## src/rtl/serial_sub_unit_pkg.sv

```systemverilog
// Shared definitions for the digit-serial subtractor.
//   state_t   : FSM state encoding (IDLE / RUN / DONE)
//   cnt_width : width of a counter that must hold 0..n-1 (at least 1 bit)
package serial_sub_unit_pkg;

    typedef enum logic [1:0] {
        S_IDLE = 2'd0,
        S_RUN  = 2'd1,
        S_DONE = 2'd2
    } state_t;

    function automatic int cnt_width(input int n);
        return (n <= 1) ? 1 : $clog2(n);
    endfunction

endpackage

```

## src/rtl/serial_sub_unit_sub_digit.sv

```systemverilog
// sub_digit: combinational ripple-borrow subtractor for one DIGIT-bit digit.
//   x, y : minuend / subtrahend digit
//   bin  : incoming borrow
//   d    : x - y - bin (mod 2^DIGIT)
//   bout : borrow out of the digit MSB
// Each bit is a full subtractor made of two half-subtractor stages.
module sub_digit #(
    parameter int DIGIT = 1
) (
    input  logic [DIGIT-1:0] x,
    input  logic [DIGIT-1:0] y,
    input  logic             bin,
    output logic [DIGIT-1:0] d,
    output logic             bout
);

    logic [DIGIT:0] c;

    assign c[0] = bin;

    for (genvar i = 0; i < DIGIT; i++) begin : g_bit
        logic h1, b1, b2;
        // first stage: x - y
        assign h1 = x[i] ^ y[i];
        assign b1 = ~x[i] & y[i];
        // second stage: (x - y) - borrow
        assign d[i]   = h1 ^ c[i];
        assign b2     = ~h1 & c[i];
        assign c[i+1] = b1 | b2;
    end

    assign bout = c[DIGIT];

endmodule

```

## src/rtl/serial_sub_unit.sv

```systemverilog
// serial_sub_unit: multi-cycle digit-serial subtractor, diff = a - b - borrow_in.
//   clk, rst           : clock, async active-high reset
//   start              : request, taken in IDLE or DONE
//   a, b, borrow_in    : operands, captured on an accepted start
//   busy               : high for the N = WIDTH/DIGIT working cycles
//   done               : one-cycle pulse, results valid from this cycle on
//   diff, borrow_out,
//   overflow, zero     : registered results, held until next done or reset
module serial_sub_unit #(
    parameter int WIDTH = 32,
    parameter int DIGIT = 1
) (
    input  logic             clk,
    input  logic             rst,
    input  logic             start,
    input  logic [WIDTH-1:0] a,
    input  logic [WIDTH-1:0] b,
    input  logic             borrow_in,
    output logic             busy,
    output logic             done,
    output logic [WIDTH-1:0] diff,
    output logic             borrow_out,
    output logic             overflow,
    output logic             zero
);
    import serial_sub_unit_pkg::*;

    localparam int N  = WIDTH / DIGIT;
    localparam int CW = cnt_width(N);

    state_t           state, state_nxt;
    logic [WIDTH-1:0] a_sh, b_sh, d_sh, d_nxt;
    logic             borrow_q;
    logic             a_msb, b_msb;
    logic [CW-1:0]    cnt;
    logic [DIGIT-1:0] dig_d;
    logic             dig_bout;
    logic             accept, last;

    sub_digit #(.DIGIT(DIGIT)) u_digit (
        .x    (a_sh[DIGIT-1:0]),
        .y    (b_sh[DIGIT-1:0]),
        .bin  (borrow_q),
        .d    (dig_d),
        .bout (dig_bout)
    );

    // New digit enters at the MSB end; after N shifts the LSB digit has
    // reached bit 0.
    if (DIGIT == WIDTH) begin : g_full
        assign d_nxt = dig_d;
    end else begin : g_part
        assign d_nxt = {dig_d, d_sh[WIDTH-1:DIGIT]};
    end

    assign accept = start && (state == S_IDLE || state == S_DONE);
    assign last   = (state == S_RUN) && (cnt == CW'(N - 1));
    assign busy   = (state == S_RUN);
    assign done   = (state == S_DONE);

    always_comb begin
        state_nxt = state;
        case (state)
            S_IDLE:  if (start) state_nxt = S_RUN;
            S_RUN:   if (last)  state_nxt = S_DONE;
            S_DONE:  state_nxt = start ? S_RUN : S_IDLE;
            default: state_nxt = S_IDLE;
        endcase
    end

    always_ff @(posedge clk or posedge rst) begin
        if (rst) state <= S_IDLE;
        else     state <= state_nxt;
    end

    always_ff @(posedge clk or posedge rst) begin
        if (rst) begin
            a_sh     <= '0;
            b_sh     <= '0;
            d_sh     <= '0;
            borrow_q <= 1'b0;
            a_msb    <= 1'b0;
            b_msb    <= 1'b0;
            cnt      <= '0;
        end else if (accept) begin
            a_sh     <= a;
            b_sh     <= b;
            d_sh     <= '0;
            borrow_q <= borrow_in;
            a_msb    <= a[WIDTH-1];
            b_msb    <= b[WIDTH-1];
            cnt      <= '0;
        end else if (state == S_RUN) begin
            a_sh     <= a_sh >> DIGIT;
            b_sh     <= b_sh >> DIGIT;
            d_sh     <= d_nxt;
            borrow_q <= dig_bout;
            // hold at N-1; the next accept reloads it
            if (!last) cnt <= cnt + CW'(1);
        end
    end

    // Results are taken straight from the final digit so they appear
    // together with done.
    always_ff @(posedge clk or posedge rst) begin
        if (rst) begin
            diff       <= '0;
            borrow_out <= 1'b0;
            overflow   <= 1'b0;
            zero       <= 1'b0;
        end else if (last) begin
            diff       <= d_nxt;
            borrow_out <= dig_bout;
            overflow   <= (a_msb != b_msb) && (d_nxt[WIDTH-1] != a_msb);
            zero       <= (d_nxt == '0);
        end
    end

endmodule

```

## config.mk

```make
export PLATFORM = ihp-sg13g2
export DESIGN_NAME = serial_sub_unit
export DESIGN_NICKNAME = d
export VERILOG_FILES = /design/src/rtl/serial_sub_unit_pkg.sv /design/src/rtl/serial_sub_unit_sub_digit.sv /design/src/rtl/serial_sub_unit.sv
export SDC_FILE = /design/constraint.sdc
export NUM_CORES = 1
export LEC_CHECK = 0
export BUFFER_PORTS_ARGS = -buffer_cell sg13g2_buf_2
export CAP_MARGIN = 20
export CELL_PAD_IN_SITES_DETAIL_PLACEMENT = 1
export CELL_PAD_IN_SITES_GLOBAL_PLACEMENT = 2
export CORE_MARGIN = 20
export CORE_UTILIZATION = 39
export CTS_CLUSTER_DIAMETER = 50
export CTS_CLUSTER_SIZE = 8
export DETAILED_ROUTE_END_ITERATION = 6
export PLACE_DENSITY = 0.79
export REMOVE_ABC_BUFFERS = 1
export SYNTH_ARGS = -nofsm -noshare
export SYNTH_HDL_FRONTEND = slang
export SYNTH_SLANG_ARGS = --single-unit
```

## constraint.sdc

```tcl
create_clock -name clk -period 3.25 [get_ports clk]
set_input_delay 0 -clock clk [delete_from_list [all_inputs] [get_ports clk]]
set_output_delay 0 -clock clk [all_outputs]
set_load 0.05 [all_outputs]
```

==> summary.md, run 1 <==
Outcome
- outcome: complete, but fails checks
- violated checks: max-fanout violations

Routing
- wire length on Metal4: 231 um
- post-route antenna net violation count: 0
- post-DR wirelength/cell: 28.6 um
- Via density: 6.03
- drc violations: 0
- iteration-0 DRC count of the detailed router: 233
- drt pass-1 iters: 6
- Post-Route WL: 22.3 mm
- wire length the detailed router placed on Metal2: 12.2 mm
- via count: 4,712
- Detail Route Metal3 WL: 9.90 mm

Placed design
- final weighted congestion in routability-driven placement: 0.524
- number of input and output port buffers inserted: 104
- HPWL Detailed: 15.6 mm

Worst setup path
- Buf/Inv on CP: 3
- CP startpoint kind: register
- kind of cell with the highest combined delay on the critical path: simple AND/OR/NAND/NOR gates
- data required time at the worst endpoint: 3.50 ns
- type of destination of the critical path: register
- biggest cell delay along the critical path: 0.59 ns
- reg2reg start: cnt[0]
- crit-path cells: and2_2 -> nand3_1 -> buf_1 -> buf_1 -> buf_1 -> mux2_1
- cell seen most often among critical-path stages: buf_1
- minimum setup slack among reg-to-reg paths: 1.37 ns
- arrival time worst endpoint: 2.13 ns
- Critical Setup Path Class: register to register
- worst reg2reg path endpoint: diff[17]
- worst-case reg-to-reg path depth: 6
- crit-path max FO: 8
- slowest cell on the critical path: nand3_1

Final layout
- layout net count: 840
- final cell utilization of the core: 53.2%
- Inserted Diodes: 0
- Layout Area Growth over Synthesis: 33.3%
- fraction of final layout cells with drive strength greater than 1: 20.5%
- total of fill cells in the finished design: 1,656

Clock tree
- clock tree from TritonCTS: built
- clock latency reported for the late side of the worst-skew pair: 0.37 ns
- Clock Sinks: 140
- register clock-pin slew on the reported worst setup and hold paths: 0.02 ns
- CTS H-tree lvls: 5
- worst-case clock buffer depth: 3
- clock root cell: buf_8
- TritonCTS buffer count: 49

GRT
- global-route wire length before repair: 35.0 mm
- number of antenna violations at the first check in global routing: 0
- GRT overflow: 0
- via count of the first global-routing pass: 5,180
- maximum number of pins on one net before global-route repair: 17
- GRT Overall Usage: 7.12%

Synth
- Avg Inst Size Synth: 20.8 sq um
- cell accounting for the most synthesized area: dfrbpq_1
- sequential-to-total area share from yosys stat: 64.1%
- register bit count reported by yosys: 140
- most used standard cell by instance count after synthesis: dfrbpq_1
- list of most frequent post-synthesis cells: dfrbpq_1, nand2_1, a22oi_1, inv_1, mux2_1
- synthesized cell area: 10,700 sq um
- flip-flop cell with the highest count after synthesis: dfrbpq_1
- Cells after Synth: 515
- leading cell types by total area after synthesis: dfrbpq_1, a22oi_1, nand2_1, mux2_1, inv_1
- share of the synthesized area in the top cell type: 64.1%
- Cell variety after synth: 29
- yosys warns: 1

Pwr
- Worst IR Drop VDD: 4.27 mV
- power density cells: 494 nW/um^2
- Leak Pwr: 0.838 uW

Timing
- post-layout minimum cycle time: 1.88 ns
- count of pins over their slew limit: 0
- Finish-stage setup viols: 0
- RSZ-0062 raised after global routing: no
- max-fanout violation count: 1
- setup_tns: 0 ns
- post-route fraction of the period consumed by the critical path: 57.8%
- worst-margin pin slew: 0.723 ns
- clock skew: 0.0113 ns
- maximum clock frequency: 0.532 GHz
- worst-case headroom to the max-slew limit: 71.2%
- final count of hold timing violations: 0

Min path
- count of cells along the worst hold path: 4
- worst min-delay path endpoint: a_sh[4]
- type of the worst min-delay path: primary input to register
- worst min-delay path startpoint: a[4]

Floorplan
- tapcell count: 0
- number of top-level design ports: 105
- area enclosed by the die boundary: 42,300 sq um
- vertical die dimension: 206 um
- placement row count: 43
- initial core utilization: 39.9%
- placeable core region: 26,800 sq um
- Die Wd: 206 um

Run
- Max-cap violations: 0

[metrics by stage]
stage	setup slack, ns	power (uW)	instances	hold WS (ns)	instance area [sq um]
after detailed placement	1.34	4940	654	0.192	11600
after global routing	1.28	7380	782	0.171	14300
after floorplan	0.186	4450	481	0.0882	10200
final	1.37	7050	782	0.185	14300
after global placement	1.42	4860	654	0.184	11600
after CTS	1.37	7090	782	0.162	14300
[per-layer routing]
layer   share of wire (%)  GRT usage [%]  vias up
Metal1                  -              -     2435
Metal2                 55           18.2     2219
Metal3                 44           11.1       58
Metal4                1.0         0.0425        0
Metal5                  0              0        -
[cell families after synthesis]
| family | after synthesis | synth area share [%] |
|---|---|---|
| DFF | 140 | 64.1 |
| and+or+nand+nor | 156 | 11.4 |
| buffers and inverters | 72 | 7.32 |
| xor gates and xnor gates | 2 | 0.271 |
| AOI/OAI and AO/OA | 110 | 11.0 |
| muxes | 35 | 5.93 |
[worst min-delay path: stages]
cell           delay [ns]
dlygate4sd3_1        0.34
buf_2                0.07
a22oi_1              0.05
nand2_1              0.03
[timing repair]
action                                 CTS  global route
endpoints found under the hold margin   73             0
setup buffers                            0             0
hold buffers                            67             0
resized for setup                        0             0
[worst max path at each step]
| stage | startpoint | to | slack (ns) | cells past startpoint |
|---|---|---|---|---|
| 6_report | cnt[0] | diff[17] | 1.37 | 6 |
| 5_1_grt | cnt[0] | diff[16] | 1.28 | 6 |
| 4_1_cts | cnt[0] | diff[17] | 1.37 | 6 |
| 3_5_place_dp | cnt[0] | diff[17] | 1.34 | 6 |
| 3_3_place_gp | cnt[0] | diff[19] | 1.42 | 6 |
| 2_1_floorplan | state[0] | borrow_q | 0.19 | 4 |
[cells in the final DEF, fill, tap and decap left out, types with 4 or more instances in the layout]
| master | netlist | routed |
|---|---|---|
| dfrbpq_1 | 140 | 140 |
| nand2_1 | 130 | 130 |
| buf_2 | 8 | 104 |
| a22oi_1 | 96 | 96 |
| buf_1 | 10 | 69 |
| dlygate4sd3_1 | 0 | 67 |
| inv_1 | 36 | 48 |
| mux2_1 | 35 | 35 |
| buf_8 | 8 | 33 |
| buf_16 | 3 | 16 |
| o21ai_1 | 8 | 8 |
| nor4_1 | 7 | 7 |
| a21oi_1 | 4 | 4 |
[layout make-up]
class                           count  area [sq um]  area share [%]
Sequential cell                   140          6860            48.0
Timing Repair Buffer              240          2540            17.8
Clock buffer                       49          1500            10.5
Clock inverter                     12          65.3           0.458
Multi-Input combinational cell    303          3070            21.5
Inverter                           38           241            1.69
[registers in the layout, indices dropped and copies added (netlist names)]
register,count
cnt,5
a_sh,32
diff,32
borrow_q,1
d_sh,31
b_msb,1
state,2
b_sh,32
zero,1
borrow_out,1
a_msb,1
overflow,1
[where the power goes]
group | internal [uW] | total, uW | switching [uW]
clock | 1470 | 2090 | 619
sequential | 3300 | 3580 | 287
combinational | 555 | 1390 | 830
No activity file was read; power rests on OpenSTA's default activity.
==> run 2: changes to the inputs <==
==> constraint.sdc (replaced) <==
create_clock -name clk -period 1.9 [get_ports clk]
set_input_delay 0 -clock clk [delete_from_list [all_inputs] [get_ports clk]]
set_output_delay 0 -clock clk [all_outputs]
set_load 0.05 [all_outputs]
==> run 2 against run 1 <==
The run still ends with max-fanout violations unresolved. Via count fell by 1.4%. Sequential power rose by 71%. Design area rose by 0.44%. Hold slack got worse by 0.0050 ns. Non-clock buffer count rose by 6. First-iteration DRC count fell by 20%. Critical endpoint is now busy. Routed wire length rose by 0.18%.
==> summary.md, run 2 (synthesis results as in run 1) <==
Final layout
- post-layout instance count excluding filler cells: 788
- final design area excluding fillers: 14,300 sq um
- Top Registers: a_sh (32), b_sh (32), diff (32)
- Inserted Diodes: 0
- layout net count: 846
- most frequent standard cell in the layout excluding fill and tap cells: dfrbpq_1
- fraction of final layout cells with drive strength greater than 1: 20.7%
- Layout Area Growth over Synthesis: 33.9%
- leading cell types in the layout, fill and taps excluded: dfrbpq_1, nand2_1, buf_2, a22oi_1, buf_1

Placed design
- final weighted congestion in routability-driven placement: 0.526
- cell count after placement: 660
- instance area after placement: 11,700 sq um
- Setup WS pre-CTS: 0.550 ns
- HPWL Detailed: 15.8 mm
- number of input and output port buffers inserted: 104

Routing
- wire length on Metal4: 144 um
- post-DR wirelength/cell: 28.4 um
- wire length the detailed router placed on Metal2: 12.2 mm
- Post-Route WL: 22.4 mm
- post-route antenna net violation count: 0
- iteration-0 DRC count of the detailed router: 187
- drt pass-1 iters: 6
- via count: 4,644
- drc violations: 0
- Detail Route Metal3 WL: 10.0 mm
- Via density: 5.89

Timing
- worst-case headroom to the max-slew limit: 87.7%
- post-layout minimum cycle time: 1.48 ns
- setup_tns: 0 ns
- Final WS setup: 0.422 ns
- count of pins over their slew limit: 0
- clock skew: 0.0158 ns
- final count of hold timing violations: 0
- RSZ-0062 raised after global routing: no
- maximum clock frequency: 0.677 GHz
- post-route fraction of the period consumed by the critical path: 77.8%
- max-fanout violation count: 1
- Finish-stage setup viols: 0
- worst-margin pin slew: 0.309 ns

GRT
- GRT Overall Usage: 7.17%
- via count of the first global-routing pass: 5,204
- global-route wire length before repair: 35.1 mm
- number of antenna violations at the first check in global routing: 0
- GRT overflow: 0
- maximum number of pins on one net before global-route repair: 17

Floorplan
- vertical die dimension: 206 um
- initial core utilization: 39.9%
- placeable core region: 26,800 sq um
- placement row count: 43
- area enclosed by the die boundary: 42,300 sq um
- number of top-level design ports: 105
- tapcell count: 0
- Die Wd: 206 um

Clock tree
- worst-case clock buffer depth: 3
- clock latency reported for the late side of the worst-skew pair: 0.37 ns
- CTS-repair resized insts: 0
- TritonCTS buffer count: 49
- register clock-pin slew on the reported worst setup and hold paths: 0.03 ns
- clock root cell: buf_8
- clock tree from TritonCTS: built
- CTS H-tree lvls: 5
- Clock Sinks: 140

Pwr
- power density cells: 840 nW/um^2
- Leak Pwr: 0.833 uW
- Worst IR Drop VDD: 7.51 mV
- sum of internal, switching and leakage power: 12,000 uW

Min path
- type of the worst min-delay path: primary input to register
- count of cells along the worst hold path: 4

Worst setup path
- type of destination of the critical path: output pin
- worst-case reg-to-reg path depth: 7
- crit-path max FO: 8
- arrival time worst endpoint: 1.48 ns
- data required time at the worst endpoint: 1.90 ns
- Critical Setup Path Class: register to output pin
- CP startpoint kind: register

Run
- Max-cap violations: 0

Outcome
- outcome: complete, but fails checks
- violated checks: max-fanout violations

==> run 2: changes by cell type in the layout (fill, tap and decap cells not counted), sizes merged <==
cell | before | now
buf | 222 | 228
==> run 2: path summary, 6_finish.rpt <==
kind	start	end	slack (ns)
max in group asynchronous	rst	d_sh[26]	0.96
hold reg to reg	a_sh[19]	a_sh[19]	0.29
hold / removal	b[25]	b_sh[25]	0.18
setup / recovery	state[1]	busy	0.42
min in group asynchronous	rst	a_sh[20]	0.35
setup reg to reg	state[0]	b_sh[21]	0.55
==> run 2: layout make-up <==
cell class                      instances  area [sq um]
Fill cell                            1648         12500
Sequential cell                       140          6860
Multi-Input combinational cell        303          3070
Timing Repair Buffer                  246          2600
Clock buffer                           49          1500
Inverter                               38           241
Clock inverter                         12          65.3
==> run 2: what timing repair did <==
item,in CTS,in global routing
hold buffers,67,0
setup buffers,0,0
endpoints found under the setup margin,0,0
hold endpoints to repair,72,0
==> run 2: worst max-delay path, stage by stage, from the launching register on <==
cell	delay, ns
dfrbpq_1	0.18
nand2b_2	0.13
inv_4	0.05
buf_1	0.15
buf_1	0.21
buf_1	0.20
buf_2	0.19
==> run 2: report_power, final <==
part / internal, uW / switching [uW]
Combinational: 957 / 1390
Clock: 2510 / 1060
Sequential: 5640 / 492
Total: 9110 / 2940
==> run 2: layer usage <==
layer	up-vias	global-route usage (%)	part of all wire [%]
Metal5	-	0	0
Metal1	2446	-	-
Metal2	2165	17.8	55
Metal3	33	11.6	45
Metal4	0	0	0.64
==> run 2: per-stage QoR <==
stage          hold WS, ns  utilization (%)
2_1_floorplan       0.0882                -
3_3_place_gp         0.173             43.5
3_5_place_dp         0.174             43.5
4_1_cts              0.161             53.4
5_1_grt              0.129             53.4
6_report             0.180             53.4
